### src/rtl/data_buffer_pkg.sv
`default_nettype none
// ============================================================================
// data_buffer_pkg : shared state encoding and write-transform mode constants
// Revision: 1.0
// ============================================================================
package data_buffer_pkg;

   typedef enum logic [1:0] {
      S_IDLE  = 2'd0,
      S_RUN   = 2'd1,
      S_DRAIN = 2'd2,
      S_DONE  = 2'd3
   } state_e;

   localparam logic [1:0] c_MODE_PASS = 2'd0;
   localparam logic [1:0] c_MODE_INV  = 2'd1;
   localparam logic [1:0] c_MODE_AND  = 2'd2;
   localparam logic [1:0] c_MODE_REV  = 2'd3;

endpackage
`default_nettype wire

### src/rtl/buffer_fifo.sv
`default_nettype none
// ============================================================================
// buffer_fifo : circular word storage with wrap-around pointers and occupancy
// Revision: 1.0
// ============================================================================
module buffer_fifo
   import data_buffer_pkg::*;
#(
   parameter int WIDTH      = 8,
   parameter int DEPTH      = 16,
   parameter int ADDR_WIDTH = 4
) (
   input  logic                  clk,
   input  logic                  reset,
   input  logic                  push_i,
   input  logic                  pop_i,
   input  logic [WIDTH-1:0]      wdata_i,
   output logic [WIDTH-1:0]      rdata_o,
   output logic [ADDR_WIDTH:0]   count_o,
   output logic                  full_o,
   output logic                  empty_o
);

   localparam logic [ADDR_WIDTH:0] c_FULL = (ADDR_WIDTH+1)'(DEPTH);

   logic [WIDTH-1:0]      mem_q [DEPTH];
   logic [ADDR_WIDTH-1:0] wr_ptr_q;
   logic [ADDR_WIDTH-1:0] rd_ptr_q;
   logic [ADDR_WIDTH:0]   count_q;
   logic                  do_push;
   logic                  do_pop;

   assign full_o  = (count_q == c_FULL);
   assign empty_o = (count_q == '0);
   assign count_o = count_q;
   assign rdata_o = mem_q[rd_ptr_q];
   assign do_push = push_i && !full_o;
   assign do_pop  = pop_i && !empty_o;

   always_ff @(posedge clk) begin
      if (do_push) begin
         mem_q[wr_ptr_q] <= wdata_i;
      end
   end

   // DEPTH is a power of two, so plain pointer overflow is the modulo wrap
   always_ff @(posedge clk or negedge reset) begin
      if (!reset) begin
         wr_ptr_q <= '0;
         rd_ptr_q <= '0;
         count_q  <= '0;
      end else begin
         if (do_push) wr_ptr_q <= wr_ptr_q + ADDR_WIDTH'(1);
         if (do_pop)  rd_ptr_q <= rd_ptr_q + ADDR_WIDTH'(1);
         case ({do_push, do_pop})
            2'b10:   count_q <= count_q + (ADDR_WIDTH+1)'(1);
            2'b01:   count_q <= count_q - (ADDR_WIDTH+1)'(1);
            default: count_q <= count_q;
         endcase
      end
   end

endmodule
`default_nettype wire

### src/rtl/data_buffer_engine.sv
`default_nettype none
// ============================================================================
// data_buffer_engine : run/drain controlled buffer with write-time transforms
// Revision: 1.0
// ============================================================================
module data_buffer_engine
   import data_buffer_pkg::*;
#(
   parameter int WIDTH      = 8,
   parameter int DEPTH      = 16,
   parameter int ADDR_WIDTH = 4
) (
   input  logic                  clk,
   input  logic                  reset,
   input  logic                  start,
   input  logic                  stop,
   input  logic [1:0]            mode,
   input  logic [WIDTH-1:0]      mask,
   input  logic [WIDTH-1:0]      data_in,
   input  logic                  data_valid,
   output logic                  data_ready,
   output logic [WIDTH-1:0]      data_out,
   output logic                  out_valid,
   input  logic                  out_ready,
   input  logic [ADDR_WIDTH:0]   threshold,
   output logic [ADDR_WIDTH:0]   count,
   output logic [3:0]            status,
   output logic                  interrupt,
   output logic                  error_flag,
   input  logic                  clear_err,
   output logic                  task_done
);

   state_e           state_q;
   logic             err_q;
   logic             done_q;
   logic             full;
   logic             empty;
   logic             push;
   logic             pop;
   logic             drop;
   logic [WIDTH-1:0] wdata;
   logic [WIDTH-1:0] rdata;

   assign data_ready = (state_q == S_RUN) && !full;
   assign out_valid  = !empty && ((state_q == S_RUN) || (state_q == S_DRAIN));
   assign push       = data_valid && data_ready;
   assign pop        = out_valid && out_ready;
   assign drop       = data_valid && (state_q != S_RUN);
   assign data_out   = out_valid ? rdata : '0;
   assign interrupt  = (threshold != '0) && (count >= threshold);
   assign status     = {full, empty, state_q};
   assign error_flag = err_q;
   assign task_done  = done_q;

   always_comb begin
      wdata = data_in;
      case (mode)
         c_MODE_INV: wdata = ~data_in;
         c_MODE_AND: wdata = data_in & mask;
         c_MODE_REV: for (int i = 0; i < WIDTH; i++) wdata[i] = data_in[WIDTH-1-i];
         default:    wdata = data_in;
      endcase
   end

   buffer_fifo #(
      .WIDTH      (WIDTH),
      .DEPTH      (DEPTH),
      .ADDR_WIDTH (ADDR_WIDTH)
   ) u_fifo (
      .clk     (clk),
      .reset   (reset),
      .push_i  (push),
      .pop_i   (pop),
      .wdata_i (wdata),
      .rdata_o (rdata),
      .count_o (count),
      .full_o  (full),
      .empty_o (empty)
   );

   // A drop in the same cycle as clear_err keeps the flag set
   always_ff @(posedge clk or negedge reset) begin
      if (!reset) begin
         state_q <= S_IDLE;
         done_q  <= 1'b0;
         err_q   <= 1'b0;
      end else begin
         done_q <= 1'b0;
         case (state_q)
            S_IDLE:  if (start) state_q <= S_RUN;
            S_RUN:   if (stop)  state_q <= S_DRAIN;
            S_DRAIN: if (empty) begin
                        state_q <= S_DONE;
                        done_q  <= 1'b1;
                     end
            S_DONE:  state_q <= S_IDLE;
            default: state_q <= S_IDLE;
         endcase
         if (drop)           err_q <= 1'b1;
         else if (clear_err) err_q <= 1'b0;
      end
   end

endmodule
`default_nettype wire

### config.mk
export PLATFORM = ihp-sg13g2
export DESIGN_NAME = data_buffer_engine
export DESIGN_NICKNAME = d
export VERILOG_FILES = /design/src/rtl/data_buffer_pkg.sv /design/src/rtl/buffer_fifo.sv /design/src/rtl/data_buffer_engine.sv
export SDC_FILE = /design/constraint.sdc
export NUM_CORES = 1
export LEC_CHECK = 0
export BUFFER_PORTS_ARGS = -buffer_cell sg13g2_buf_1
export CORE_UTILIZATION = 45
export CTS_BUF_LIST = sg13g2_buf_4 sg13g2_buf_8 sg13g2_buf_16
export DETAILED_ROUTE_END_ITERATION = 10
export MAX_ROUTING_LAYER = Metal4
export SETUP_SLACK_MARGIN = 0.05
export SLEW_MARGIN = 10
export SYNTH_ARGS = -nofsm -noshare
export SYNTH_HDL_FRONTEND = slang
export SYNTH_HIERARCHICAL = 1
export SYNTH_SLANG_ARGS = --single-unit
### constraint.sdc
create_clock -name clk -period 1.9 [get_ports clk]
set_clock_uncertainty 0.1 [all_clocks]
set_input_delay 0 -clock clk [delete_from_list [all_inputs] [get_ports clk]]
set_output_delay 0 -clock clk [all_outputs]
set_load 0.01 [all_outputs]
### ihp-sg13g2_excerpts/config.mk
# Some lines of ihp-sg13g2/config.mk
# A value set with ?= is a default, which the design's own settings replace.
export DONT_USE_CELLS += \
sg13g2_lgcp_1 \
sg13g2_sighold \
sg13g2_slgcp_1 \
sg13g2_dfrbp_2
export IO_PLACER_V ?= Metal2
export IO_PLACER_H ?= Metal3
export MIN_ROUTING_LAYER    ?= Metal2
export MAX_ROUTING_LAYER    ?= Metal5
### ihp-sg13g2_excerpts/tech.lef
# Some lines of ihp-sg13g2/lef/sg13g2_tech.lef
LAYER Metal2
  TYPE ROUTING ;
  DIRECTION VERTICAL ;
  PITCH 0.48 ;
  WIDTH 0.20 ;
END Metal2
LAYER Metal3
  TYPE ROUTING ;
  DIRECTION HORIZONTAL ;
  PITCH 0.42 ;
  WIDTH 0.20 ;
END Metal3
LAYER Metal4
  TYPE ROUTING ;
  DIRECTION VERTICAL ;
  PITCH 0.48 ;
  WIDTH 0.20 ;
END Metal4
LAYER Metal5
  TYPE ROUTING ;
  DIRECTION HORIZONTAL ;
  PITCH 0.42 ;
  WIDTH 0.20 ;
END Metal5
# Some lines of ihp-sg13g2/lef/sg13g2_stdcell.lef
SITE CoreSite
  CLASS CORE ;
  SIZE 0.48 BY 3.78 ;
END CoreSite
### ihp-sg13g2_excerpts/setRC.tcl
# Some lines of ihp-sg13g2/setRC.tcl
# kohm/um and pF/um, for estimates until the routed wires are extracted.
set_layer_rc -layer Metal2 -resistance 2.53519E-03 -capacitance 1.69121E-04
set_layer_rc -layer Metal3 -resistance 1.54329E-03 -capacitance 1.82832E-04
set_layer_rc -layer Metal4 -resistance 6.31424E-04 -capacitance 1.66454E-04
set_layer_rc -layer Metal5 -resistance 6.84051E-04 -capacitance 8.57431E-05
set_wire_rc -signal -resistance 2.07259E-03 -capacitance 1.73072E-04
set_wire_rc -clock -resistance 2.48603E-03 -capacitance 1.44812E-04
### ihp-sg13g2_excerpts/cells.lib
/* Parts of the Liberty data used for synthesis and timing (excerpt, values as in the source).
   Cells: for some kinds of gate, the type with the most total area after synthesis of the first
   run. Some cells of the worst setup path after layout of the first run are included. Some of that
   path's arcs have their delay table, in full. Further tables are examples, with their first few
   index points only. Other cells, attributes and tables are omitted. */
/* ihp-sg13g2/lib/sg13g2_stdcell_typ_1p20V_25C.lib */
library (sg13g2_stdcell_typ_1p20V_25C) {
  delay_model : table_lookup;
  capacitive_load_unit (1,pf);
  leakage_power_unit : "1pW";
  time_unit : "1ns";
  voltage_unit : "1V";
  nom_temperature : 25;
  nom_voltage : 1.2;
  operating_conditions (sg13g2_stdcell_typ_1p20V_25C) {
    process : 1;
    temperature : 25;
    voltage : 1.2;
  }
  power_lut_template (POWER_7x7ds1) {
    variable_1 : input_transition_time;
    variable_2 : total_output_net_capacitance;
  }
  lu_table_template (TIMING_DELAY_7x7ds1) {
    variable_1 : input_net_transition;
    variable_2 : total_output_net_capacitance;
  }
  power_lut_template (passive_POWER_7x1ds1) {
    variable_1 : input_transition_time;
  }
  cell (sg13g2_a22oi_1) {
    area : 10.8486;
    cell_leakage_power : 138.865;
    pin (Y) {
      direction : "output";
      function : "!((A1*A2)+(B1*B2))";
      max_capacitance : 0.3;
    }
    pin (A1) {
      direction : "input";
      capacitance : 0.00310361;
    }
    pin (A2) {
      direction : "input";
      capacitance : 0.00309569;
    }
    pin (B1) {
      direction : "input";
      capacitance : 0.00303787;
    }
    pin (B2) {
      direction : "input";
      capacitance : 0.00301539;
    }
  }
  cell (sg13g2_buf_4) {
    area : 14.5152;
    cell_leakage_power : 337.354;
    pin (X) {
      direction : "output";
      function : "A";
      max_capacitance : 1.2;
    }
    pin (A) {
      direction : "input";
      capacitance : 0.00370215;
    }
  }
  cell (sg13g2_dfrbpq_1) {
    area : 48.9888;
    cell_leakage_power : 510.516;
    pin (Q) {
      direction : "output";
      function : "IQ";
      max_capacitance : 0.3;
    }
    pin (CLK) {
      direction : "input";
      capacitance : 0.00276968;
      internal_power () {
        rise_power (passive_POWER_7x1ds1) {
          index_1 ("0.0186, 0.0966, 0.174");
          values ( \
            "0.0110468, 0.0106605, 0.0106869" \
          );
        }
      }
    }
    pin (D) {
      direction : "input";
      capacitance : 0.00141962;
    }
    pin (RESET_B) {
      direction : "input";
      capacitance : 0.00508666;
    }
    ff (IQ,IQN) {
      clear : "RESET_B'";
      clocked_on : "CLK";
      next_state : "D";
    }
  }
  cell (sg13g2_mux2_1) {
    area : 18.144;
    cell_leakage_power : 246.339;
    pin (X) {
      direction : "output";
      function : "(!S*A0)+(S*A1)";
      max_capacitance : 0.3;
      internal_power () {
        related_pin : "S";
        rise_power (POWER_7x7ds1) {
          index_1 ("0.0186, 0.0966");
          index_2 ("0.001, 0.0234");
          values ( \
            "0.00907677, 0.00945737", \
            "0.00898543, 0.00934673" \
          );
        }
      }
    }
    pin (A0) {
      direction : "input";
      capacitance : 0.00278055;
    }
    pin (A1) {
      direction : "input";
      capacitance : 0.00288461;
    }
    pin (S) {
      direction : "input";
      capacitance : 0.00505031;
    }
  }
  cell (sg13g2_nand3_1) {
    area : 9.072;
    pin (Y) {
      direction : "output";
      function : "!(A*B*C)";
      max_capacitance : 0.3;
      timing () {
        related_pin : "C";
        timing_sense : negative_unate;
        timing_type : combinational;
        cell_fall (TIMING_DELAY_7x7ds1) {
          index_1 ("0.0186, 0.0966, 0.174, 0.3294, 0.6408, 1.263, 2.5074");
          index_2 ("0.001, 0.0234, 0.039, 0.0648, 0.108, 0.18, 0.3");
          values ( \
            "0.0571511, 0.192513, 0.285443, 0.439264, 0.696317, 1.12471, 1.839", \
            "0.0828929, 0.223763, 0.317191, 0.471129, 0.728545, 1.15743, 1.87152", \
            "0.099889, 0.250183, 0.344842, 0.499122, 0.756678, 1.18554, 1.8998", \
            "0.123249, 0.295429, 0.395541, 0.55316, 0.811579, 1.24064, 1.95658", \
            "0.153729, 0.37037, 0.482429, 0.65214, 0.919915, 1.35218, 2.06685", \
            "0.191117, 0.4857, 0.621321, 0.817591, 1.11162, 1.56554, 2.29138", \
            "0.248953, 0.650458, 0.832689, 1.07665, 1.42319, 1.93123, 2.70611" \
          );
        }
      }
    }
    pin (A) {
      direction : "input";
      capacitance : 0.00287977;
    }
    pin (B) {
      direction : "input";
      capacitance : 0.00300949;
    }
    pin (C) {
      direction : "input";
      capacitance : 0.00297917;
    }
  }
  cell (sg13g2_or4_1) {
    area : 14.5152;
    pin (X) {
      direction : "output";
      function : "(A+B+C+D)";
      max_capacitance : 0.3;
      timing () {
        related_pin : "A";
        timing_sense : positive_unate;
        timing_type : combinational;
        cell_fall (TIMING_DELAY_7x7ds1) {
          index_1 ("0.0186, 0.0966, 0.174, 0.3294, 0.6408, 1.263, 2.5074");
          index_2 ("0.001, 0.0234, 0.039, 0.0648, 0.108, 0.18, 0.3");
          values ( \
            "0.186325, 0.273292, 0.314355, 0.376627, 0.47518, 0.635858, 0.90263", \
            "0.21251, 0.299456, 0.341238, 0.403, 0.501472, 0.662333, 0.928837", \
            "0.231399, 0.318971, 0.360401, 0.422785, 0.520952, 0.681753, 0.948369", \
            "0.259576, 0.349301, 0.391453, 0.454151, 0.552887, 0.713769, 0.980452", \
            "0.297874, 0.392412, 0.436033, 0.500334, 0.599201, 0.760749, 1.0277", \
            "0.342544, 0.448359, 0.494647, 0.560988, 0.661532, 0.823234, 1.09098", \
            "0.390952, 0.517973, 0.570618, 0.642783, 0.748923, 0.912335, 1.18113" \
          );
        }
      }
    }
    pin (A) {
      direction : "input";
      capacitance : 0.00258785;
    }
    pin (B) {
      direction : "input";
      capacitance : 0.00249715;
    }
    pin (C) {
      direction : "input";
      capacitance : 0.00246439;
    }
    pin (D) {
      direction : "input";
      capacitance : 0.00238229;
    }
  }
}
-- Word level (Yosys, flattened, before mapping)
Memories as Yosys holds them, arrays and structs flattened.
Index checks and enable logic that the tools add are counted.
Widths: inputs -> output; s select.
- mux-type cells: 13
- bitwise logic cells: 2
- reduce and logical (&&, ||, !) cells: 17
- equality and inequality tests: 13
- order comparisons: 1
- $add $sub $neg: 4
- operator list (cell ; count):
    $pmux 8 s3 ; 1
    $eq 2x2->1 const B ; 5
    $pmux 5 s2 ; 1
    $add 4x1->4 const B ; 2
    $and 8x8->8 ; 1
    $logic_and 1x1->1 ; 8
    $mux 8 ; 1
    $not 8->8 ; 1
    $pmux 2 s4 ; 1
    $eq 2x1->1 const B ; 3
    $mux 1 ; 6
    $mux 2 ; 3
    $add 5x1->5 const B ; 1
    $eq 5x5->1 const B ; 1
    $ge 5x5->1 ; 1
    $logic_not 5->1 ; 1
    $reduce_bool 5->1 ; 1
    $sub 5x1->5 const B ; 1
    $ne 2x1->1 const B ; 2
    $ne 2x2->1 const B ; 2
    $reduce_bool 2->1 ; 2
    $reduce_and 3->1 ; 1
    $logic_not 1->1 ; 2
    $logic_not 2->1 ; 1
    $logic_or 1x1->1 ; 1
- memories kept: 1
- logic and storage cells: 57
- flip-flop bits (word level): 17
- memory bits (writable): 128
- output and inout bits: 22
- memory list (name ; words ; bits a word ; read ports ; clocked after memory_dff ; wr ports ; line ; text):
    u_fifo.mem_q ; 16 ; 8 ; 1 ; 0 ; 1 ; buffer_fifo.sv:26 ; logic [WIDTH-1:0] mem_q [DEPTH];

-- Logic depth before layout (Yosys ltp)
Gate-level depths: netlist of the first run.
- depth after elaboration: 7
- depth in mapped cells: 13
- depth with buffers taken out: 8

-- Hierarchy
Netlist of the first run, hierarchy kept.
- modules (own cells, without submodules) (module ; cells an instance ; times used ; area an instance (µm²)):
    buffer_fifo ; 478 ; 1 ; 12337.4
    data_buffer_engine ; 80 ; 1 ; 928.6

-- Least setup slack after synthesis of the first run
OpenSTA, ideal clock, no wires.
- path type: register to register
- start point: register u_fifo.count_q[2], in the netlist u_fifo/count_o[2]
- end point: memory u_fifo.mem_q[12][0]
- path slack: 0.098 ns
- period minus slack after synthesis: 1.802 ns
- cell stages (with the launch flop): 14
- arrival time: 1.580 ns
- data required time: 1.678 ns
- cell sequence: dfrbpq_1 -> buf_8 -> or4_1 -> buf_4 -> nor2_1 -> nor2_1 -> and2_1 -> buf_1 -> o21ai_1 -> buf_8 -> buf_16 -> nor4_2 -> buf_4 -> mux2_1
- word-level cells in the longest chain between the ends: 7
- RTL lines (element ; line ; text):
    start: declaration ; buffer_fifo.sv:29 ; logic [ADDR_WIDTH:0] count_q;
    start signal: assignment ; buffer_fifo.sv:56 ; 2'b10: count_q <= count_q + (ADDR_WIDTH+1)'(1);
    start signal: assignment ; buffer_fifo.sv:57 ; 2'b01: count_q <= count_q - (ADDR_WIDTH+1)'(1);
    start signal: assignment ; buffer_fifo.sv:58 ; default: count_q <= count_q;
    $eq 5x5->1 ; buffer_fifo.sv:33 ; assign full_o = (count_q == c_FULL);
    via full ; data_buffer_engine.sv:37 ; logic full;
    $logic_not 1->1 ; data_buffer_engine.sv:45 ; assign data_ready = (state_q == S_RUN) && !full;
    $logic_and 1x1->1 ; data_buffer_engine.sv:45 ;
    via data_ready ; data_buffer_engine.sv:21 ; output logic data_ready,
    $logic_and 1x1->1 ; data_buffer_engine.sv:47 ; assign push = data_valid && data_ready;
    via push ; data_buffer_engine.sv:39 ; logic push;
    $logic_and 1x1->1 ; buffer_fifo.sv:37 ; assign do_push = push_i && !full_o;
    $mux 1 ; buffer_fifo.sv:41 ; if (do_push) begin
    $mux 1 (implied by the code) ; buffer_fifo.sv:42 ; mem_q[wr_ptr_q] <= wdata_i;
    end: declaration ; buffer_fifo.sv:26 ;
The timed path passes the listed nets, and every way through them passes these cells.

-- Final worst setup path of the first run
- start point: register u_fifo.count_q[0], in the netlist u_fifo/count_o[0]
- end point: register u_fifo.count_q[4], in the netlist u_fifo/count_o[4]
- word-level cells in the longest chain between the ends: 7
- elaborated cells between the ends (all ways): 16
- those cells by class: 2 x add/sub; 3 x eq/ne; 1 x mux; 10 x reduce/logical
- RTL lines (element ; line ; text):
    $logic_not 5->1 (*) ; buffer_fifo.sv:34 ; assign empty_o = (count_q == '0);
    $logic_not 1->1 (*) ; data_buffer_engine.sv:46 ; assign out_valid = !empty && ((state_q == S_RUN) || (state_q == S_DRAIN));
    $logic_and 1x1->1 (*) ; data_buffer_engine.sv:46 ;
    $logic_and 1x1->1 (*) ; data_buffer_engine.sv:48 ; assign pop = out_valid && out_ready;
    via pop ; data_buffer_engine.sv:40 ; logic pop;
    $logic_and 1x1->1 (*) ; buffer_fifo.sv:38 ; assign do_pop = pop_i && !empty_o;
    $eq 2x1->1 / $eq 2x2->1 (equally long branches) ; buffer_fifo.sv:55 ; case ({do_push, do_pop})
    $pmux 5 s2 / $reduce_bool 2->1 (equally long branches) ; - ;
Mark *: on every way through the listed nets, which the timed path passes. The rest lies on a longest branch.
A chain may end at the register's enable or synchronous reset.

-- Use of the excerpt's cells after synthesis of the first run
- cells by type (library cell ; count ; area (µm²)):
    dfrbpq_1 ; 145 ; 7103.4
    mux2_1 ; 134 ; 2431.3
    buf_4 ; 17 ; 246.8
    a22oi_1 ; 22 ; 238.7
    nand3_1 ; 7 ; 63.5
    or4_1 ; 3 ; 43.5
    other types (30) ; 230 ; 3138.9
    all cells ; 558 ; 13266.1

-- Cell delays on the worst setup path of the routed design of the first run
With extracted wires. A load is pins plus wire; the timer also models wire resistance, so a delay can differ from the table's value at that load.
- path type: register to register
- launch clock arrival: 0.3689 ns
- arcs (library cell ; pins ; transitions ; input wire delay (ns) ; input slew (ns) ; load (pF) ; arc delay (ns) ; arrival at the output (ns)):
    dfrbpq_1 ; CLK to Q ; rise to fall ; 0.0000 ; 0.0243 ; 0.0225 ; 0.2095 ; 0.5784
    or4_1 ; A to X ; fall to fall ; 0.0002 ; 0.0764 ; 0.0107 ; 0.2434 ; 0.8220
    buf_1 ; A to X ; fall to fall ; 0.0001 ; 0.0653 ; 0.0224 ; 0.1257 ; 0.9478
    nor2_1 ; B to Y ; fall to rise ; 0.0001 ; 0.0778 ; 0.0096 ; 0.1076 ; 1.0555
    a21oi_2 ; B1 to Y ; rise to fall ; 0.0001 ; 0.1021 ; 0.0221 ; 0.0780 ; 1.1336
    and2_1 ; B to X ; fall to fall ; 0.0002 ; 0.0867 ; 0.0230 ; 0.1493 ; 1.2830
    nor2b_1 ; A to Y ; fall to rise ; 0.0002 ; 0.0792 ; 0.0128 ; 0.1277 ; 1.4109
    and3_1 ; C to X ; rise to rise ; 0.0001 ; 0.1263 ; 0.0129 ; 0.1805 ; 1.5915
    nand3_1 ; C to Y ; rise to fall ; 0.0002 ; 0.0699 ; 0.0092 ; 0.1249 ; 1.7166
    mux2_1 ; S to X ; fall to rise ; 0.0001 ; 0.1137 ; 0.0022 ; 0.1572 ; 1.8739
- arrival time: 1.8739 ns
- data required time: 2.0515 ns
- path slack: 0.1776 ns

==> results of run 1 <==
[worst max path at each step]
stage                           to  slack [ps]  depth (start not counted)
5_1_grt                data_out[1]          50                          7
3_3_place_gp    u_fifo/mem_q[5][3]          50                          8
4_1_cts                data_out[7]         150                          6
6_report         u_fifo/count_o[4]         180                          9
2_1_floorplan  u_fifo/mem_q[12][0]         100                         13
3_5_place_dp    u_fifo/mem_q[5][7]          10                          8
[routing by layer]
layer / global-route usage, % / vias to the layer above / share of wire (%)
Metal3: 12.48 / 81 / 45
Metal4: 0.09367 / 0 / 1.5
Metal5: - / - / 0
Metal2: 18.67 / 2251 / 54
Metal1: - / 2517 / -
[cell type report]
class	count	area (um^2)
Clock buffer	49	1504
Tie cell	128	929.0
Inverter	14	76.20
Clock inverter	15	81.65
Timing Repair Buffer	123	1063
Multi-Input combinational cell	336	5391
Sequential cell	145	7105
Fill cell	1478	13000
[flip-flops by register name, summed over array words and instances, names as in the netlist]
signal / count
error_flag: 1
state_q: 2
task_done: 1
u_fifo/count_o: 5
u_fifo/mem_q: 128
u_fifo/rd_ptr_q: 4
u_fifo/wr_ptr_q: 4
[critical path: cells and delay by family, from the launching register on]
family / cells / cell delay [ps]
and+or+nand+nor: 6 / 930
DFF: 1 / 210
buffers and inverters: 1 / 130
muxes: 1 / 160
AOI/OAI and AO/OA: 1 / 80
[repair_timing]
action,4_1_cts,5_1_grt
gates resized for setup,8,0
hold buffers,9,0
setup endpoints to repair,50,0
endpoints found under the hold margin,23,0
setup buffers,3,0
[kinds of logic (layout without fill, tap and decap cells)]
kind of cell,after synthesis,after routing,share of synthesized area (%)
XOR/XNOR,10,10,1.094
multiplexers,166,166,27.38
buffers and inverters,76,201,5.881
AO/OA/AOI/OAI,49,49,3.851
other,1,128,0.05471
flip-flops,145,145,53.55
AND/OR/NAND/NOR,111,111,8.193
[synth_stat cells (3+ instances only)]
cell | n | area [um^2]
or4_1 | 3 | 43.55
buf_4 | 17 | 246.8
buf_2 | 6 | 54.43
nand3_1 | 7 | 63.50
nor4_2 | 5 | 108.9
a22oi_1 | 22 | 238.7
nor4_1 | 4 | 43.55
nor2b_1 | 5 | 45.36
a221oi_1 | 4 | 58.06
or3_1 | 7 | 88.91
buf_8 | 5 | 117.9
inv_1 | 14 | 76.20
buf_1 | 33 | 239.5
dfrbpq_1 | 145 | 7103
nand2_1 | 16 | 116.1
o21ai_1 | 16 | 145.2
mux2_1 | 134 | 2431
and2_1 | 11 | 99.79
a21oi_1 | 6 | 54.43
nor2_1 | 18 | 130.6
xnor2_1 | 8 | 116.1
mux4_1 | 31 | 1181
nand2b_1 | 25 | 226.8
[power by group through the flow]
stage                     sequential (mW)  combinational [mW]  clock [mW]
after floorplan                      5.57                2.28           0
after global placement               5.74                2.69           0
after detailed placement             5.77                2.74           0
after CTS                            5.74                2.80        3.65
after global routing                 5.81                2.99        3.81
final                                5.73                2.79        3.60
==> reports/metrics.yaml, run 1 <==
status: "finished, violations left"
violations: "max-fanout violations"
metal2_length_um: 12860
worstPathMaxFanout: 6
cts_tree: "built"
grt_max_degree: 17
hold_class: "in -> reg"
seqPwrFrac_pct: 47.2
crit_slowest_cell: "or4_1"
dr.pass1.iters: 4
clockPowerShare_pct: 29.7
antenna_cells: 0
cap_violations: 0
dr_wl_metal4_um: 355
grt.total_usage_pct: 10.59
clock-root-buffer: "buf_8"
synthFlopType: "dfrbpq_1"
power_mw: 12.13
worst_pin_slew_ps: 477.2
combinationalPowerShare_pct: 23.0
synth-warning-count: 4
required_ps: 2050
slowest_delay_ps: 240
clk_latency_ps: 370
r2r_setup_slack_ps: 180
cp.arrival_ps: 1870
grt_pass1_wl_um: 36880
timing.final.max_slew_violations: 0
final.min_clock_period_ps: 1722
dr_wl_metal3_um: 10690
utilization_pct: 55.41
syn_area_um2: 13270
n_tap_cell: 0
path_clk_slew_ps: 20
hold_slack_ps: 21.12
min_to: "u_fifo/mem_q[5][2]"
hold_viol: 0
powerDensity_nw_per_um2: 750.9
drtIter0Drc: 238
synth-seq-cells: 145
dpl_worst_slack_ps: 12.78
wl_per_cell_um: 29.51
hp-start: "data_in[2]"
fin_cells: 810
reg2reg_from: "u_fifo/count_o[0]"
dpl_cell_area_um2: 14360
synth_cell_type_count: 36
clock_sinks: 145
startpoint: "u_fifo/count_o[0]"
p_sw_share_pct: 21.91
grt_pass1_vias: 5231
seq_area_frac_synth_pct: 53.55
cts.htree.levels: 5
drive_gt1_share_pct: 10.49
hpwl_um: 17200
numPlacedInstances: 734
placementRows: 45
vias: 4849
via_per_inst: 5.986
fp.dieH_um: 206.7
start_util_pct: 45.52
syn_to_final_growth_pct: 21.73
layout_common_cells: "dfrbpq_1, mux2_1, tiehi, buf_1, buf_8"
antenna_found_initial: 0
whs_path_depth: 4
final_area_um2: 16150
path_class: "reg -> reg"
synth.avg_cell_area_um2: 23.78
fin_ws_ps: 177.6
endpoint_kind: "register"
die_w_um: 206.7
rsz0062_at_grt: "false"
setup_viol: 0
r2r_end: "u_fifo/count_o[4]"
place.gp.congestion: 0.5562
fmax_ghz: 0.5806
ant_nets: 0
min_period_over_period_pct: 90.65
final.setup.tns_ps: 0
overflow: 0
reg2regPathDepth: 9
drc: 0
final_common_cell: "dfrbpq_1"
clockBufferDepth: 3
port_buffers: 51
p_leak_nw: 930.2
critPathLaunchType: "register"
coreArea_um2: 29150
io_pins: 52
path_cells: "or4_1 > buf_1 > nor2_1 > a21oi_2 > and2_1 > nor2b_1 > and3_1 > nand3_1 > mux2_1"
dieArea_um2: 42730
routed_wl_um: 23910
switchingPower_mw: 2.657
fanout_violations: 1
ir_drop_mv: 12.04
intPower_mw: 9.470
maxSlewHeadroom_pct: 80.97
fin_nets: 827
numCtsBuffers: 49
syn-instance-count: 558
No activity file was read; power rests on OpenSTA's default activity.
==> run 2, diff against run 1 <==
--- a/config.mk
+++ b/config.mk
@@ -6,13 +6,16 @@
 export NUM_CORES = 1
 export LEC_CHECK = 0
 export BUFFER_PORTS_ARGS = -buffer_cell sg13g2_buf_1
-export CORE_UTILIZATION = 45
+export CAP_MARGIN = 20
+export CORE_UTILIZATION = 55
 export CTS_BUF_LIST = sg13g2_buf_4 sg13g2_buf_8 sg13g2_buf_16
 export DETAILED_ROUTE_END_ITERATION = 10
 export MAX_ROUTING_LAYER = Metal4
+export PLACE_DENSITY = 0.76
 export SETUP_SLACK_MARGIN = 0.05
 export SLEW_MARGIN = 10
 export SYNTH_ARGS = -nofsm -noshare
 export SYNTH_HDL_FRONTEND = slang
 export SYNTH_HIERARCHICAL = 1
 export SYNTH_SLANG_ARGS = --single-unit
+export TNS_END_PERCENT = 20
==> reports/metrics.yaml, run 2 (same netlist as run 1, synthesis figures left out) <==
via_per_inst: 6.129  # +2.4%
maxSlewHeadroom_pct: 83.64  # +2.7 points
ant_nets: 0  # unchanged
seqPwrFrac_pct: 47.3  # about the same
cap_violations: 0  # unchanged
grt_pass1_vias: 5150  # -1.5%
dr.pass1.iters: 4  # unchanged
metal2_length_um: 13600  # +5.8%
final-seq-area_um2: 7105  # unchanged
hold_class: "in -> reg"
start_util_pct: 56.59  # +11 points
drc: 0  # unchanged
violations: "max-fanout violations"
rsz0062_at_grt: "true"
p_sw_share_pct: 22.08  # +0.17 points
combinationalPowerShare_pct: 22.9  # about the same
multi_input_area_um2: 5391  # unchanged
status: "finished, violations left"
hold_viol: 0  # unchanged
fillers: 999  # -32%
layout_common_cells: "dfrbpq_1, mux2_1, tiehi, buf_1, buf_8"
wl_per_cell_um: 30.41  # +3.0%
timing.final.max_slew_violations: 0  # unchanged
numCtsBuffers: 49  # unchanged
worst_pin_slew_ps: 410.3  # -66.89 ps
die_w_um: 190.3  # -7.9%
switchingPower_mw: 2.682  # +0.92%
routed_wl_um: 24720  # +3.4%
fp.dieH_um: 190.3  # -7.9%
hp-start: "data_in[7]"
reg2reg_from: "u_fifo/count_o[0]"
final.min_clock_period_ps: 1749  # +26.77 ps
port_buffers: 51  # unchanged
powerDensity_nw_per_um2: 749.8  # -0.15%
fin_nets: 830  # +0.36%
drive_gt1_share_pct: 10.21  # -0.28 points
r2r_end: "u_fifo/count_o[3]"
path_clk_slew_ps: 30  # about the same
hold_slack_ps: 45.64  # +24.53 ps
largest_reg_flops: 128  # unchanged
required_ps: 2030  # -20 ps
critPathLaunchType: "register"
final_common_cell: "dfrbpq_1"
grt_max_degree: 17  # unchanged
top_register: "u_fifo/mem_q"
antenna_cells: 0  # unchanged
coreArea_um2: 23440  # -20%
syn_to_final_growth_pct: 22.10
clock-root-buffer: "buf_8"
io_pins: 52  # unchanged
cp.arrival_ps: 1880  # about the same
endpoint_kind: "register"
final.setup.tns_ps: 0  # unchanged
reg2regPathDepth: 10  # +1
place.gp.congestion: 0.6481  # +17%
dr_wl_metal4_um: 762  # +110%
overflow: 0  # unchanged
clockPowerShare_pct: 29.7  # about the same
clock_sinks: 145  # unchanged
drtIter0Drc: 331  # +39%
intPower_mw: 9.464  # about the same
cts.htree.levels: 5  # unchanged
fmax_ghz: 0.5717  # -1.5%
vias: 4983  # +2.8%
min_to: "u_fifo/mem_q[0][7]"
ir_drop_mv: 7.138  # -41%
dieArea_um2: 36220  # -15%
whs_path_depth: 4  # unchanged
cts_tree: "built"
r2r_setup_slack_ps: 150  # -30 ps
n_tap_cell: 0  # unchanged
p_leak_nw: 578.3  # -38%
antenna_found_initial: 0  # unchanged
dr_wl_metal3_um: 10350  # -3.1%
fanout_violations: 1  # unchanged
worstPathMaxFanout: 6  # unchanged
placementRows: 40  # -11%
hpwl_um: 17620  # +2.4%
power_mw: 12.15  # +0.15%
grt.total_usage_pct: 12.93  # +2.3 points
setup_viol: 0  # unchanged
min_period_over_period_pct: 92.06  # +1.4 points
clockBufferDepth: 3  # unchanged
grt_pass1_wl_um: 38310  # +3.9%
path_class: "reg -> reg"
clk_latency_ps: 380  # about the same
run 2: cell types whose count changed in the layout (fill, tap and decap cells not counted), sizes merged:
cell,change
buf,+1
dlygate4sd3,+2
run 2: how the worst max path moves through the flow:
stage                                 start                   to  cells after the start
after floorplan           u_fifo/count_o[2]  u_fifo/mem_q[12][0]                     13
after global placement    u_fifo/count_o[2]  u_fifo/mem_q[11][3]                      8
after detailed placement  u_fifo/count_o[0]  u_fifo/mem_q[11][2]                      8
after CTS                 u_fifo/count_o[0]  u_fifo/mem_q[13][3]                      8
after global routing      u_fifo/count_o[0]          data_out[3]                      7
final                     u_fifo/count_o[0]    u_fifo/count_o[3]                     10
run 2: cell type report:
cell class | count | area share, %
repair buffers | 126 | 6.866
flip-flops and latches | 145 | 43.86
clock buffers | 49 | 9.285
clock inverters | 15 | 0.5040
inverters | 14 | 0.4704
tie cells | 128 | 5.735
multi-input cells | 336 | 33.28
run 2: power groups by stage:
stage	Combinational, mW	Sequential, mW	Clock [mW]
detailed placement	2.68	5.78	0
finish	2.78	5.75	3.61
floorplan	2.28	5.57	0
global route	2.98	5.82	3.80
global placement	2.63	5.75	0
CTS	2.74	5.75	3.64
run 2: per-layer routing:
layer   global-route usage (%)  part of all wire (%)  vias up
Metal5                       -                     0        -
Metal3                   13.76                    42      133
Metal2                   24.51                    55     2335
Metal1                       -                     -     2515
Metal4                  0.2826                   3.1        0
run 2: critical path, cell delays in order (launching register included):
cell      delay (ps)
dfrbpq_1         220
or4_1            150
buf_1            140
nor2_1            70
a21oi_2          100
and2_1           150
buf_1            160
inv_1             80
nor4_1           200
nor2_1            70
a221oi_1         150
run 2: per-stage QoR:
step / std cells / util (%) / instance area (um^2) / setup WS [ps]
after global placement: 734 / 61.13 / 14330 / 79.95
final: 813 / 69.10 / 16200 / 150.8
after detailed placement: 734 / 61.13 / 14330 / 12.83
after floorplan: 685 / - / 14190 / 98.23
after CTS: 809 / 68.67 / 16100 / 45.59
after global routing: 813 / 69.10 / 16200 / 7.528
run 2: timing repair:
| item | CTS | global route |
|---|---|---|
| hold buffers | 11 | 0 |
| endpoints found under the setup margin | 9 | 133 |
| gates resized for setup | 1 | 13 |
| pin swaps | 0 | 1 |
| hold endpoints to repair | 11 | 0 |
| setup buffers | 0 | 4 |
